File: src/rtl/series_datapath.sv
// Datapath responder for the five-strobe iterative controller: accumulates sum of x^k, k=0..ITER-1.
// Optional DP_SAT_EN: clamp the multiply and accumulate results on overflow instead of wrapping.
module series_datapath #(
  parameter int WIDTH = 16,
  parameter int FRAC  = 8,
  parameter int ITER  = 8,
  parameter int CNT_W = 4
) (
  input  logic                    clk,
  input  logic                    rst,
  input  logic                    ldI,
  input  logic                    ldInit,
  input  logic                    ldM,
  input  logic                    ldRes,
  input  logic                    ldA,
  input  logic signed [WIDTH-1:0] x_in,
  output logic                    Done,
  output logic signed [WIDTH-1:0] result,
  output logic                    err
);

  localparam logic signed [WIDTH-1:0] ONE  = WIDTH'(1) << FRAC;
  localparam logic signed [WIDTH-1:0] MAXV = {1'b0, {(WIDTH-1){1'b1}}};
  localparam logic signed [WIDTH-1:0] MINV = {1'b1, {(WIDTH-1){1'b0}}};
  localparam logic [CNT_W-1:0]        LAST = CNT_W'(ITER - 1);
  localparam logic [CNT_W-1:0]        CMAX = CNT_W'(ITER);

  logic signed [WIDTH-1:0] xr_q, xr_d, term_q, term_d, prod_q, prod_d, res_q, res_d;
  logic [CNT_W-1:0]        cnt_q, cnt_d;
  logic                    done_q, done_d, init_ok_q, init_ok_d, err_q, err_d;

  logic signed [2*WIDTH-1:0] prod_full, prod_shr;
  logic signed [WIDTH:0]     sum_full;
  logic signed [WIDTH-1:0]   prod_nx, sum_nx;
  logic                      prod_ovf, sum_ovf, multi, op_no_init;
  logic [2:0]                nstb;

  assign prod_full = term_q * xr_q;
  assign prod_shr  = prod_full >>> FRAC;
  // Result fits WIDTH only if every discarded upper bit equals the new sign bit.
  assign prod_ovf  = prod_shr[2*WIDTH-1:WIDTH-1] != {(WIDTH+1){prod_shr[WIDTH-1]}};
  assign sum_full  = {res_q[WIDTH-1], res_q} + {term_q[WIDTH-1], term_q};
  assign sum_ovf   = sum_full[WIDTH] != sum_full[WIDTH-1];

`ifdef DP_SAT_EN
  assign prod_nx = prod_ovf ? (prod_shr[2*WIDTH-1] ? MINV : MAXV) : prod_shr[WIDTH-1:0];
  assign sum_nx  = sum_ovf  ? (sum_full[WIDTH]     ? MINV : MAXV) : sum_full[WIDTH-1:0];
`else
  assign prod_nx = prod_shr[WIDTH-1:0];
  assign sum_nx  = sum_full[WIDTH-1:0];
`endif

  assign nstb       = {2'b0, ldI} + {2'b0, ldInit} + {2'b0, ldM} + {2'b0, ldRes} + {2'b0, ldA};
  assign multi      = nstb > 3'd1;
  assign op_no_init = (ldM | ldRes | ldA) & ~init_ok_q;

  always_comb begin
    xr_d      = ldI ? x_in : xr_q;
    term_d    = term_q;
    prod_d    = prod_q;
    res_d     = res_q;
    cnt_d     = cnt_q;
    done_d    = done_q;
    init_ok_d = init_ok_q;
    if (ldM)   prod_d = prod_nx;
    if (ldRes) res_d  = sum_nx;
    if (ldA) begin
      term_d = prod_q;
      cnt_d  = (cnt_q == CMAX) ? cnt_q : cnt_q + 1'b1;
      if (cnt_q == LAST) done_d = 1'b1;
    end
    // ldInit wins over any concurrent operation strobe.
    if (ldInit) begin
      term_d    = ONE;
      prod_d    = '0;
      res_d     = '0;
      cnt_d     = '0;
      done_d    = 1'b0;
      init_ok_d = 1'b1;
    end
    err_d = (ldInit ? 1'b0 : err_q) | multi | op_no_init;
  end

  always_ff @(posedge clk or negedge rst) begin
    if (!rst) begin
      xr_q      <= '0;
      term_q    <= '0;
      prod_q    <= '0;
      res_q     <= '0;
      cnt_q     <= '0;
      done_q    <= 1'b0;
      init_ok_q <= 1'b0;
      err_q     <= 1'b0;
    end else begin
      xr_q      <= xr_d;
      term_q    <= term_d;
      prod_q    <= prod_d;
      res_q     <= res_d;
      cnt_q     <= cnt_d;
      done_q    <= done_d;
      init_ok_q <= init_ok_d;
      err_q     <= err_d;
    end
  end

  assign Done   = done_q | (init_ok_q & (cnt_q == LAST));
  assign result = res_q;
  assign err    = err_q;

endmodule

File: config.mk
export PLATFORM = asap7
export DESIGN_NAME = series_datapath
export DESIGN_NICKNAME = d
export VERILOG_FILES = /design/src/rtl/series_datapath.sv
export SDC_FILE = /design/constraint.sdc
export NUM_CORES = 1
export LEC_CHECK = 0
export BUFFER_PORTS_ARGS = -buffer_cell BUFx2_ASAP7_75t_R
export CORE_MARGIN = 1
export CORE_UTILIZATION = 39
export CORNER = TC
export CTS_CLUSTER_DIAMETER = 20
export DETAILED_ROUTE_END_ITERATION = 10
export SETUP_SLACK_MARGIN = 30.0
export SLEW_MARGIN = 20
export SYNTH_ARGS = -nofsm -noshare
export SYNTH_HDL_FRONTEND = slang
export SYNTH_SLANG_ARGS = --single-unit
File: constraint.sdc
# times in ps, capacitances in fF
create_clock -name clk -period 930 [get_ports clk]
set_clock_uncertainty 5 [all_clocks]
set_input_delay 0 -clock clk [delete_from_list [all_inputs] [get_ports clk]]
set_output_delay 0 -clock clk [all_outputs]
set_load 5 [all_outputs]
==> Yosys cells after proc, flatten, opt, wreduce, memory -nomap -nowiden <==
Cells that the tools add are included.
{ "word_totals": {"ff_bits": 71, "latchBits": 0, "ramBits": 0, "romBits": 0, "inputBits": 23, "output_inout_bits": 18, "word_cells": 46, "memories": 0} }
{ "classes": {"addsub": 6, "n_mul": 1, "div_mod_pow": 0, "order_cmp": 1, "n_eq_ne": 3, "shifts": 0, "muxes": 13, "bitwise_logic": 8, "reduce_logical": 6} }
{ "ops": {"columns": ["cell", "count"], "rows": [
  ["16-bit two-way mux", 6],
  ["16-bit by 16-bit multiplier with 24-bit output", 1],
  ["16-bit adder", 1],
  ["4-bit two-way mux", 3],
  ["2-bit nonzero test", 4],
  ["3-bit by 1-bit adder with 3-bit output", 2],
  ["1-bit bitwise OR", 5],
  ["4-bit by 1-bit adder with 4-bit output, second input constant", 1],
  ["4-bit by 3-bit equality test with 1-bit output, second input constant", 1],
  ["4-bit equality test, second input constant", 1],
  ["1-bit two-way mux", 4],
  ["2-bit AND reduction", 2],
  ["2-bit by 1-bit adder with 3-bit output", 1],
  ["3-bit by 1-bit > comparator with 1-bit output, second input constant", 1],
  ["1-bit by 1-bit adder with 2-bit output", 1],
  ["1-bit bitwise AND", 2],
  ["2-bit != test, second input constant", 1],
  ["1-bit NOT", 1]
]} }

==> Depth between registers and ports, before layout <==
Gate-level depths: netlist of run 1.
{ "depth": {"depth_word": 7, "depth_mapped": 27, "depth_no_buf": 24} }

==> Worst setup path before layout of run 1 <==
No wires, ideal clock.
{ "synth_timing": {"path_kind": "flip-flop to flip-flop", "from": "reg xr_q[4]", "to": "reg prod_q[11]", "setup_ps": 26.3, "t_arrival_ps": 870.3, "required_ps": 898.7, "setup_slack_ps": 28.4, "path_stages_with_launch": 28, "n_path_buf": 3, "synth_period_minus_slack_ps": 901.6, "cell_sequence": "DFFASRHQNx1 -> BUFx4f -> BUFx2 -> BUFx2 -> NOR2x1 -> FAx1 -> INVx1 -> FAx1 -> INVx1 -> FAx1 -> INVx1 -> FAx1 -> INVx1 -> FAx1 -> INVx1 -> FAx1 -> OA211x2 -> AO21x1 -> INVx1 -> NAND2x1 -> MAJx2 -> OAI21x1 -> AOI21x1 -> MAJx2 -> MAJx2 -> MAJx2 -> XOR2x2 -> OAI22x1"} }
{ "synth_between": {"elab_chain_len": 3} }
{ "synth_lines": {"columns": ["item", "line_no", "source"], "rows": [
  ["start, declared", "28", "logic signed [WIDTH-1:0] xr_q, xr_d, term_q, term_d, prod_q, prod_d, res_q, res_d;"],
  ["start signal, assigned", "95", "xr_q <= xr_d;"],
  ["16-bit by 16-bit multiplier with 24-bit output", "38", "assign prod_full = term_q * xr_q;"],
  ["16-bit two-way mux", "65", "if (ldM) prod_d = prod_nx;"],
  ["16-bit two-way mux", "73", "if (ldInit) begin"],
  ["end signal, assigned", "97", "prod_q <= prod_d;"],
  ["end, declared", "28", null]
]} }
Every way passes these cells. The select of a mux whose other input is x is not followed.
A chain may end at the register's enable or synchronous reset.

==> Worst setup path after layout of run 1 <==
{ "layout_timing": {"from": "reg xr_q[2]", "to": "reg prod_q[11]"} }
Same word-level chain as after synthesis.

==> metrics.md, run 1 <==
| Metric | Value |
|---|---|
| Crit-path max cell delay | `79 ps` |
| Hold Path Stages | `5` |
| Reg2reg end | `prod_q[11]$_DFFE_PN0P_` |
| Total track usage | `8.29%` |
| Die area | `498 um^2` |
| Hold Violations, Final | `0` |
| DRT iter0 DRCs | `260` |
| Fraction of layout cells with a size suffix above 1 | `31.8%` |
| I/O Pins | `41` |
| Critical path endpoint category | `flip-flop` |
| DP HPWL | `2680 um` |
| Worst-case vdd ir drop | `3.78 mV` |
| Drt drc | `0` |
| DR WL/cell | `1.92 um` |
| HP Start | `ldInit` |
| P per Cell Area | `6450 nW/um^2` |
| Largest delay contributor family on the critical path | `adder cells` |
| Achievable clock frequency | `1150 MHz` |
| Area after DPL | `170 um^2` |
| CTS HTree Levels | `3` |
| CP required | `972 ps` |
| Tot Pwr | `1.16 mW` |
| Post-DRT Antenna Nets | `0` |
| M4 wire length | `229 um` |
| First-pass GRT wire length | `5430 um` |
| Hold Crit Endpoint | `result[13]$_DFFE_PN0P_` |
| Worst Path Class, Setup | `reg2reg` |
| M2 WL | `1280 um` |
| Period utilization | `93.6%` |
| Static leakage | `135 nW` |
| CP max FO | `4` |
| Final-stage net count | `1,773` |
| Synth cell types | `39` |
| Clock Tree Buf Depth | `2` |
| R2R cell count | `26` |
| Slew headroom | `29.3%` |
| DR vias | `11,300` |
| Height of the die | `22.3 um` |
| Diode count | `0` |
| Area grow syn2layout | `12.1%` |
| Seq/Total Area, Yosys | `16.7%` |
| Post-synthesis async set-or-reset flop share | `100%` |
| Top FF cell, synth | `DFFASRHQNx1` |
| Outcome | `finished, final reports clean` |
| Worst setup SP type | `flip-flop` |
| Most used cell, CP | `MAJx2` |
| Clock transition at the registers of the reported paths | `25 ps` |
| GP Congestion | `0.575` |
| Mapped cell area | `161 um^2` |
| Synthesized flop and latch total | `71` |
| Worst R2R Setup Slack | `59 ps` |
| CTS tree | `built` |
| Initial Utilization | `39.8%` |
| Clk sinks | `71` |
| Min Tclk post-route | `871 ps` |
| Core Area | `405 um^2` |
| Root buf cell | `BUFx4` |
| RR Startpoint | `xr_q[2]$_DFFE_PN0P_` |
| Input/output buffers | `40` |
| Type of the tightest min-delay check | `in2reg` |
| Maxcap violations | `0` |
| Gr ovfl total | `0` |
| Worst EP arrival | `913 ps` |
| Total routed wirelength | `3310 um` |
| Worst Max-Slew Pin Slew | `226 ps` |
| Vias/cell | `6.55` |
| Ys Warns | `1` |
| First drt pass iteration count | `4` |
| Detail Route M3 WL | `1760 um` |
| Syn Area/Cell | `0.117 um^2` |
| Slowest CP cell | `DFFASRHQNx1` |
| Bufs and invs on worst path | `5` |
| Largest net degree at the start of global routing | `61` |
| Max Slew Vio Count | `0` |
| Worst-Skew Late Latency | `68 ps` |
| Setup_tns | `0 ps` |
| CTS Buf Count | `9` |
| Post-layout instance area | `180 um^2` |
| Number of global-route vias before repair | `10,700` |
| Final setup vio count | `0` |
| RSZ-0062 raised after global routing | `false` |
| Die X | `22.3 um` |
| Post-Synthesis Cells | `1,370` |
| Row count | `74` |
## state kept, by name, indices dropped and copies added (netlist names)
register and cells:
prod_q 16, result 16, term_q 16, xr_q 16, cnt_q 4, done_q 1, err 1, init_ok_q 1
## placed cells by master (no fill, tap or decap), drive strengths merged
master and count:
INV 325, OR3 28, MAJ 36, AO221 10, FA 176, AO222 1
NAND3 3, NOR2 239, AOI211 1, OA21 30, AO21 38, OR4 9
OAI21 10, XNOR2 71, AND3 21, OR5 1, AO211 1, XOR2 42
AO32 1, AO31 4, BUF 215, AOI21 18, OA211 29, AO22 1
OAI22 8, DFFASRHQN 71, TIEHI 71, OA22 3, NAND2 50, OR2 36
AND2 29
## through the flow
step | hold slack, ps | utilization, % | setup WS [ps] | std cells
finish | 2.91 | 44.6 | 59.3 | 1726
detailed placement | 3.01 | 42.1 | 25.3 | 1603
global placement | 2.48 | 42.1 | 34.2 | 1603
floorplan | -26.2 | - | 32.5 | 1440
CTS | 0.148 | 43.9 | 33.5 | 1695
global route | 2.14 | 44.6 | 26.4 | 1726
## final cells by class
cell class                 count  area, um^2
clock buffer                  10       0.991
clock inverter                 5       0.423
fill                        2158         224
inverter                     320        14.1
multi-input combinational    896         114
sequential                    71        26.9
tap                          148        4.32
tie                           71        3.11
timing repair buffer         205        17.1
## worst max-delay path by stage
stage | from | endpoint | slack (ps) | depth (start not counted)
finish | xr_q[2]$_DFFE_PN0P_ | prod_q[11]$_DFFE_PN0P_ | 59 | 26
detailed placement | xr_q[3]$_DFFE_PN0P_ | prod_q[11]$_DFFE_PN0P_ | 25 | 23
global route | xr_q[5]$_DFFE_PN0P_ | prod_q[11]$_DFFE_PN0P_ | 26 | 24
CTS | xr_q[2]$_DFFE_PN0P_ | prod_q[11]$_DFFE_PN0P_ | 33 | 23
global placement | xr_q[3]$_DFFE_PN0P_ | prod_q[11]$_DFFE_PN0P_ | 34 | 23
floorplan | xr_q[6]$_DFFE_PN0P_ | prod_q[11]$_DFFE_PN0P_ | 32 | 26
## synthesized netlist by cell type (9+ instances only)
master / n / area, um^2
OA21x2: 30 / 3.06
OA211x2: 29 / 3.38
XNOR2x2: 67 / 10.7
INVx1: 318 / 13.9
NAND2x1: 50 / 4.37
NOR2x1: 239 / 20.9
FAx1: 176 / 35.9
AND3x1: 21 / 1.84
DFFASRHQNx1: 71 / 26.9
MAJx2: 36 / 4.72
BUFx2: 72 / 5.25
OAI21x1: 10 / 1.17
AO221x1: 10 / 1.46
AOI21x1: 18 / 2.10
OR4x1: 9 / 0.919
AND2x2: 28 / 2.45
OR3x1: 28 / 2.45
AO21x1: 37 / 3.24
XOR2x2: 42 / 6.74
OR2x2: 36 / 3.15
## cell families after synthesis
group                    Yosys count  share of synthesized area [%]
other                              1                         0.0272
buffers and inverters            402                           12.7
AND/OR/NAND/NOR                  416                           22.9
adder cells (fa/ha/maj)          212                           25.3
AO/OA/AOI/OAI                    155                           11.1
flip-flops                        71                           16.7
XOR/XNOR                         113                           11.3
## what timing repair did
item,in CTS,in global routing
resized for setup,0,1
cloned,0,0
setup endpoints to repair,2,5
endpoints found under the hold margin,42,1
setup buffers,2,30
hold buffers,75,1
pin swaps,1,13
## power by group
group | total, mW | switching [mW] | internal, mW | leakage, nW
clock | 0.0584 | 0.0373 | 0.0211 | 1.63
sequential | 0.102 | 0.0182 | 0.0843 | 11.3
combinational | 1.00 | 0.520 | 0.483 | 122
total | 1.16 | 0.576 | 0.589 | 135
## metal layers
layer	track usage [%]	vias to the layer above	part of all wire, %
M7	0	-	0
M4	1.43	45	6.9
M5	0.930	0	1.1
M2	20.3	6690	39
M1	-	4025	-
M3	17.5	551	53
M6	0	0	0
## worst min-delay path, cell delays in order
cell,delay [ps]
BUFx2,13
BUFx2,16
BUFx2,24
BUFx2,28
AOI21x1,10
Power figures use the tool's default switching activity.
==> run 2, diff against run 1 <==
--- a/config.mk
+++ b/config.mk
@@ -11,6 +11,7 @@
 export CORNER = TC
 export CTS_CLUSTER_DIAMETER = 20
 export DETAILED_ROUTE_END_ITERATION = 10
+export REMOVE_ABC_BUFFERS = 1
 export SETUP_SLACK_MARGIN = 30.0
 export SLEW_MARGIN = 20
 export SYNTH_ARGS = -nofsm -noshare
==> run 2 against run 1 <==
Compared with the run above:
- critical path depth decreased by 3
- clock power up 18%
- clock-buffer cell count grew 2
- largest power group unchanged
- highest routed layer unchanged
==> metrics.md, run 2 (same netlist as run 1, synthesis figures left out) <==
| Metric | Value |
|---|---|
| Core Area | `405 um^2` |
| Vias/cell | `6.38` |
| Worst-case vdd ir drop | `4.04 mV` |
| Min Tclk post-route | `864 ps` |
| DR vias | `11,000` |
| Post-DRT Antenna Nets | `0` |
| Register area | `26.9 um^2` |
| Max Slew Vio Count | `0` |
| Worst hold slack | `1.81 ps` |
| Worst Path Class, Setup | `reg2reg` |
| Setup_tns | `0 ps` |
| Clock transition at the registers of the reported paths | `31 ps` |
| Worst setup SP type | `flip-flop` |
| Gr ovfl total | `0` |
| Clk sinks | `71` |
| CTS Buf Count | `9` |
| RR Startpoint | `xr_q[2]$_DFFE_PN0P_` |
| Achievable clock frequency | `1160 MHz` |
| Crit-path max cell delay | `77 ps` |
| Critical path endpoint category | `flip-flop` |
| Static leakage | `135 nW` |
| Worst R2R Setup Slack | `66 ps` |
| Height of the die | `22.3 um` |
| Number of global-route vias before repair | `10,600` |
| Outcome | `finished, final reports clean` |
| Clock Tree Buf Depth | `2` |
| Largest delay contributor family on the critical path | `adder cells` |
| P per Cell Area | `6480 nW/um^2` |
| First drt pass iteration count | `4` |
| Multi-input combinational cell area | `114 um^2` |
| First-pass GRT wire length | `5350 um` |
| Die area | `498 um^2` |
| Root buf cell | `BUFx4` |
| Input/output buffers | `40` |
| Worst Max-Slew Pin Slew | `175 ps` |
| CP max FO | `9` |
| Final setup vio count | `0` |
| CTS tree | `built` |
| Diode count | `0` |
| CP Cell Sequence | `BUFx3 -> NOR2x1 -> FAx1 -> INVx1 -> FAx1 -> OR3x1 -> INVx2 -> FAx1 -> XOR2x2 -> FAx1 -> AO221x1 -> FAx1 -> MAJx2 -> AO221x1 -> NAND2x1 -> MAJx2 -> OAI21x1 -> AOI21x1 -> MAJx2 -> MAJx2 -> MAJx2 -> XOR2x2 -> OAI22x1` |
| Period utilization | `92.9%` |
| # resized after CTS | `0` |
| Total track usage | `8.23%` |
| Slew headroom | `45.2%` |
| RSZ-0062 raised after global routing | `true` |
| Drt drc | `0` |
| Final-stage net count | `1,769` |
| Slowest CP cell | `DFFASRHQNx1` |
| Commonest non-fill, non-tap cell in the layout | `INVx1` |
| CP required | `976 ps` |
| Maxcap violations | `0` |
| I/O Pins | `41` |
| DR WL/cell | `1.88 um` |
| Total routed wirelength | `3250 um` |
| Critical path origin | `xr_q[2]$_DFFE_PN0P_` |
| Area grow syn2layout | `12.1%` |
| Type of the tightest min-delay check | `in2async` |
| Worst-Skew Late Latency | `70 ps` |
| Row count | `74` |
| Detail Route M3 WL | `1780 um` |
| Worst EP arrival | `910 ps` |
| M4 wire length | `210 um` |
| Reg2reg end | `prod_q[11]$_DFFE_PN0P_` |
| M2 WL | `1220 um` |
| R2R cell count | `23` |
| DRT iter0 DRCs | `290` |
| DP HPWL | `2620 um` |
| Most frequent cells in the layout | `INVx1 (318), NOR2x1 (239), FAx1 (176)` |
| Bufs and invs on worst path | `3` |
| Die X | `22.3 um` |
| Filler cells | `2,181` |
| Hold Violations, Final | `0` |
| Initial Utilization | `39.8%` |
| CTS HTree Levels | `3` |
| Fraction of layout cells with a size suffix above 1 | `31.6%` |
| Largest net degree at the start of global routing | `56` |
| GP Congestion | `0.582` |
-- run 2: changes by cell type in the layout (fill, tap and decap cells not counted) --
cell   change
BUFx2      +1
INVx4      -1
INVx2      -1
BUFx8      +3
INVx1      +1
BUFx3      -6
-- run 2: power breakdown --
part	leakage, nW	internal (mW)	total, mW	switching (mW)
Combinational	121	0.482	0.998	0.516
Sequential	11.3	0.0842	0.101	0.0172
Clock	2.17	0.0302	0.0692	0.0390
Total	135	0.596	1.17	0.573
-- run 2: area by class of cell --
| type | count | share of cell area (%) |
|---|---|---|
| inverter | 320 | 7.79 |
| tie | 71 | 1.72 |
| tap | 148 | 2.39 |
| timing repair buffer | 201 | 9.28 |
| sequential | 71 | 14.9 |
| clock buffer | 12 | 0.800 |
| clock inverter | 4 | 0.186 |
| multi-input combinational | 896 | 62.9 |
-- run 2: metrics by stage --
| step | area (um^2) | util [%] | instances | power, mW | worst slack [ps] |
|---|---|---|---|---|---|
| CTS | 177 | 43.8 | 1695 | 1.15 | 37.0 |
| floorplan | 158 | - | 1358 | 0.973 | 4.98 |
| detailed placement | 170 | 41.9 | 1597 | 1.07 | 18.7 |
| global route | 180 | 44.6 | 1723 | 1.23 | 29.2 |
| global placement | 170 | 41.9 | 1597 | 1.06 | 22.8 |
| finish | 180 | 44.6 | 1723 | 1.17 | 66.4 |
-- run 2: worst register-to-register path, stage delays in order, from the launching register on --
cell and delay (ps):
DFFASRHQNx1 77, BUFx3 38, NOR2x1 19, FAx1 47, INVx1 18, FAx1 63
OR3x1 41, INVx2 14, FAx1 60, XOR2x2 42, FAx1 68, AO221x1 44
FAx1 36, MAJx2 34, AO221x1 30, NAND2x1 14, MAJx2 30, OAI21x1 21
AOI21x1 14, MAJx2 32, MAJx2 30, MAJx2 29, XOR2x2 28, OAI22x1 14
-- run 2: worst max path at each step --
stage                     slack (ps)  cells after the start                endpoint
after floorplan                    5                     24  prod_q[11]$_DFFE_PN0P_
after global placement            23                     22  prod_q[11]$_DFFE_PN0P_
after detailed placement          19                     22  prod_q[11]$_DFFE_PN0P_
after CTS                         37                     24  prod_q[11]$_DFFE_PN0P_
after global routing              29                     23  prod_q[11]$_DFFE_PN0P_
final                             66                     23  prod_q[11]$_DFFE_PN0P_
-- run 2: per-layer routing --
| metal | share of wire (%) | global-route usage (%) |
|---|---|---|
| M2 | 37 | 19.1 |
| M3 | 55 | 18.0 |
| M4 | 6.5 | 1.51 |
| M5 | 1.1 | 1.07 |
| M6 | 0 | 0 |
| M7 | 0 | 0 |
-- run 2: timing repair --
| item | in CTS | in global routing |
|---|---|---|
| endpoints found under the hold margin | 48 | 0 |
| pin swaps | 2 | 6 |
| cloned | 0 | 0 |
| hold buffers | 78 | 0 |
| endpoints found under the setup margin | 3 | 3 |
| setup buffers | 4 | 28 |
==> run 3, diff against run 2 <==
--- a/config.mk
+++ b/config.mk
@@ -6,6 +6,7 @@
 export NUM_CORES = 1
 export LEC_CHECK = 0
 export BUFFER_PORTS_ARGS = -buffer_cell BUFx2_ASAP7_75t_R
+export CORE_ASPECT_RATIO = 1.75
 export CORE_MARGIN = 1
 export CORE_UTILIZATION = 39
 export CORNER = TC
==> run 3 against run 2 <==
Compared with the run above:
- critical endpoint unchanged
- cell area increased by 0.97%
- highest routed layer unchanged
- wire length is 7.5% higher
- first-iteration DRC count fell by 38%
- power up 3.3%
- via count fell by 0.21%
- maximum frequency decreased by 0.91%
- sequential share of layout area decreased by 0.14 points
- largest cell class unchanged
- flip-flop and latch count unchanged
==> metrics.md, run 3 (same netlist as run 1, synthesis figures left out) <==
| Metric | Value |
|---|---|
| Input/output buffers | `40` |
| GP Congestion | `0.591` |
| Worst setup SP type | `flip-flop` |
| Filler cells | `2,198` |
| Clk sinks | `71` |
| Total routed wirelength | `3490 um` |
| First drt pass iteration count | `4` |
| Final-stage net count | `1,754` |
| Diode count | `0` |
| Reg power frac | `8.4%` |
| Crit-path max cell delay | `71 ps` |
| Switching Share | `48.7%` |
| Fraction of layout cells with a size suffix above 1 | `31.0%` |
| Largest net degree at the start of global routing | `72` |
| Min Tclk post-route | `872 ps` |
| # resized after CTS | `0` |
| Pint | `620 uW` |
| DRT iter0 DRCs | `179` |
| Initial Utilization | `39.4%` |
| Worst-Skew Late Latency | `58 ps` |
| I/O Pins | `41` |
| Hold Violations, Final | `0` |
| Critical path endpoint category | `flip-flop` |
| Psw | `588 uW` |
| DP HPWL | `2900 um` |
| Max Slew Vio Count | `0` |
| CP max FO | `17` |
| Register area | `26.9 um^2` |
| Multi-input combinational cell area | `114 um^2` |
| Worst-case vdd ir drop | `3.59 mV` |
| Type of the tightest min-delay check | `in2reg` |
| CTS tree | `built` |
| Slowest CP cell | `DFFASRHQNx1` |
| Slew headroom | `45.3%` |
| Comb power frac | `84.5%` |
| Worst hold slack | `2.72 ps` |
| Most used cell, CP | `MAJx2` |
| Worst Path Class, Setup | `reg2reg` |
| Clock Tree Buf Depth | `2` |
| DR vias | `11,000` |
| Static leakage | `136 nW` |
| Height of the die | `28.9 um` |
| Clock Power Share | `7.1%` |
| Most frequent cells in the layout | `INVx1 (318), NOR2x1 (239), FAx1 (176)` |
| Setup_tns | `0 ps` |
| Area grow syn2layout | `13.2%` |
| R2R cell count | `25` |
| Total track usage | `8.71%` |
| Outcome | `finished, final reports clean` |
| Hold Path Stages | `4` |
| Worst EP arrival | `901 ps` |
| Worst Max-Slew Pin Slew | `175 ps` |
| Core Area | `408 um^2` |
| Layout Utilization | `44.6%` |
| Commonest non-fill, non-tap cell in the layout | `INVx1` |
| First-pass GRT wire length | `5500 um` |
| Achievable clock frequency | `1150 MHz` |
| Clock transition at the registers of the reported paths | `19 ps` |
| Die area | `501 um^2` |
| CTS HTree Levels | `3` |
| CP required | `959 ps` |
| Die X | `17.4 um` |
| P per Cell Area | `6630 nW/um^2` |
| Gr ovfl total | `0` |
| Period utilization | `93.7%` |
| DR WL/cell | `1.98 um` |
| CTS Buf Count | `9` |
| Final setup vio count | `0` |
| Row count | `99` |
| Drt drc | `0` |
| RSZ-0062 raised after global routing | `false` |
| Maxcap violations | `0` |
| Vias/cell | `6.24` |
| Root buf cell | `BUFx8` |
| Number of global-route vias before repair | `10,800` |
| Post-DRT Antenna Nets | `0` |
run 3: cell count changes in the layout (fill, tap and decap cells not counted), sizes merged:
cell | before | now
BUF | 213 | 198
CKINVDC | 0 | 1
INV | 324 | 323
run 3: metrics by stage:
| step | total power [mW] | setup WS, ps | cell area (um^2) | std cells |
|---|---|---|---|---|
| 2_1_floorplan | 0.973 | 4.98 | 158 | 1358 |
| 3_3_place_gp | 1.07 | 13.8 | 171 | 1642 |
| 3_5_place_dp | 1.08 | 2.58 | 171 | 1642 |
| 5_1_grt | 1.26 | 29.1 | 182 | 1758 |
| 6_report | 1.21 | 58.4 | 182 | 1758 |
| 4_1_cts | 1.18 | 27.8 | 178 | 1721 |
run 3: layer usage:
| metal | up-vias | track usage (%) | routed length [um] |
|---|---|---|---|
| M1 | 3988 | - | - |
| M2 | 6521 | 15.4 | 1010 |
| M3 | 396 | 22.7 | 2220 |
| M4 | 58 | 1.01 | 154 |
| M5 | 0 | 2.20 | 96 |
| M6 | 0 | 0 | 0 |
| M7 | - | 0 | 0 |
run 3: critical path: cells and delay by family (launching register included):
family / cells / cell delay, ps
buffers and inverters: 4 / 95
AND/OR/NAND/NOR: 4 / 96
XOR/XNOR: 3 / 94
AO/OA/AOI/OAI: 5 / 121
adder cells (fa/ha/maj): 9 / 350
flip-flops: 1 / 71
run 3: final cells by class:
cell class,count,share of cell area (%)
Tap cell,198,3.17
Clock inverter,4,0.344
Timing Repair Buffer,186,8.85
Tie cell,71,1.70
Inverter,320,7.71
Multi-Input combinational cell,896,62.3
Sequential cell,71,14.8
Clock buffer,12,1.13
run 3: what timing repair did:
item / in CTS / in global routing
endpoints found under the hold margin: 53 / 11
pin swaps: 2 / 14
endpoints found under the setup margin: 3 / 7
setup buffers: 8 / 32
hold buffers: 55 / 3
run 3: final timing paths:
path                            slack, ps                  start                endpoint
worst max-delay path                   58  term_q[4]$_DFFE_PN0P_  prod_q[11]$_DFFE_PN0P_
worst min-delay path                    3                 ldInit  result[13]$_DFFE_PN0P_
worst max register to register         58  term_q[4]$_DFFE_PN0P_  prod_q[11]$_DFFE_PN0P_
worst min register to register         52  prod_q[8]$_DFFE_PN0P_   prod_q[8]$_DFFE_PN0P_
max in group asynchronous             806                    rst    xr_q[13]$_DFFE_PN0P_
min in group asynchronous               7                    rst   term_q[0]$_DFFE_PN0P_
run 3: power by group through the flow:
stage | sequential [mW] | combinational, mW | clock (mW)
after floorplan | 0.119 | 0.854 | 0
after CTS | 0.104 | 0.985 | 0.0873
after global routing | 0.103 | 1.07 | 0.0900
after global placement | 0.106 | 0.967 | 0
final | 0.102 | 1.02 | 0.0858
after detailed placement | 0.106 | 0.972 | 0
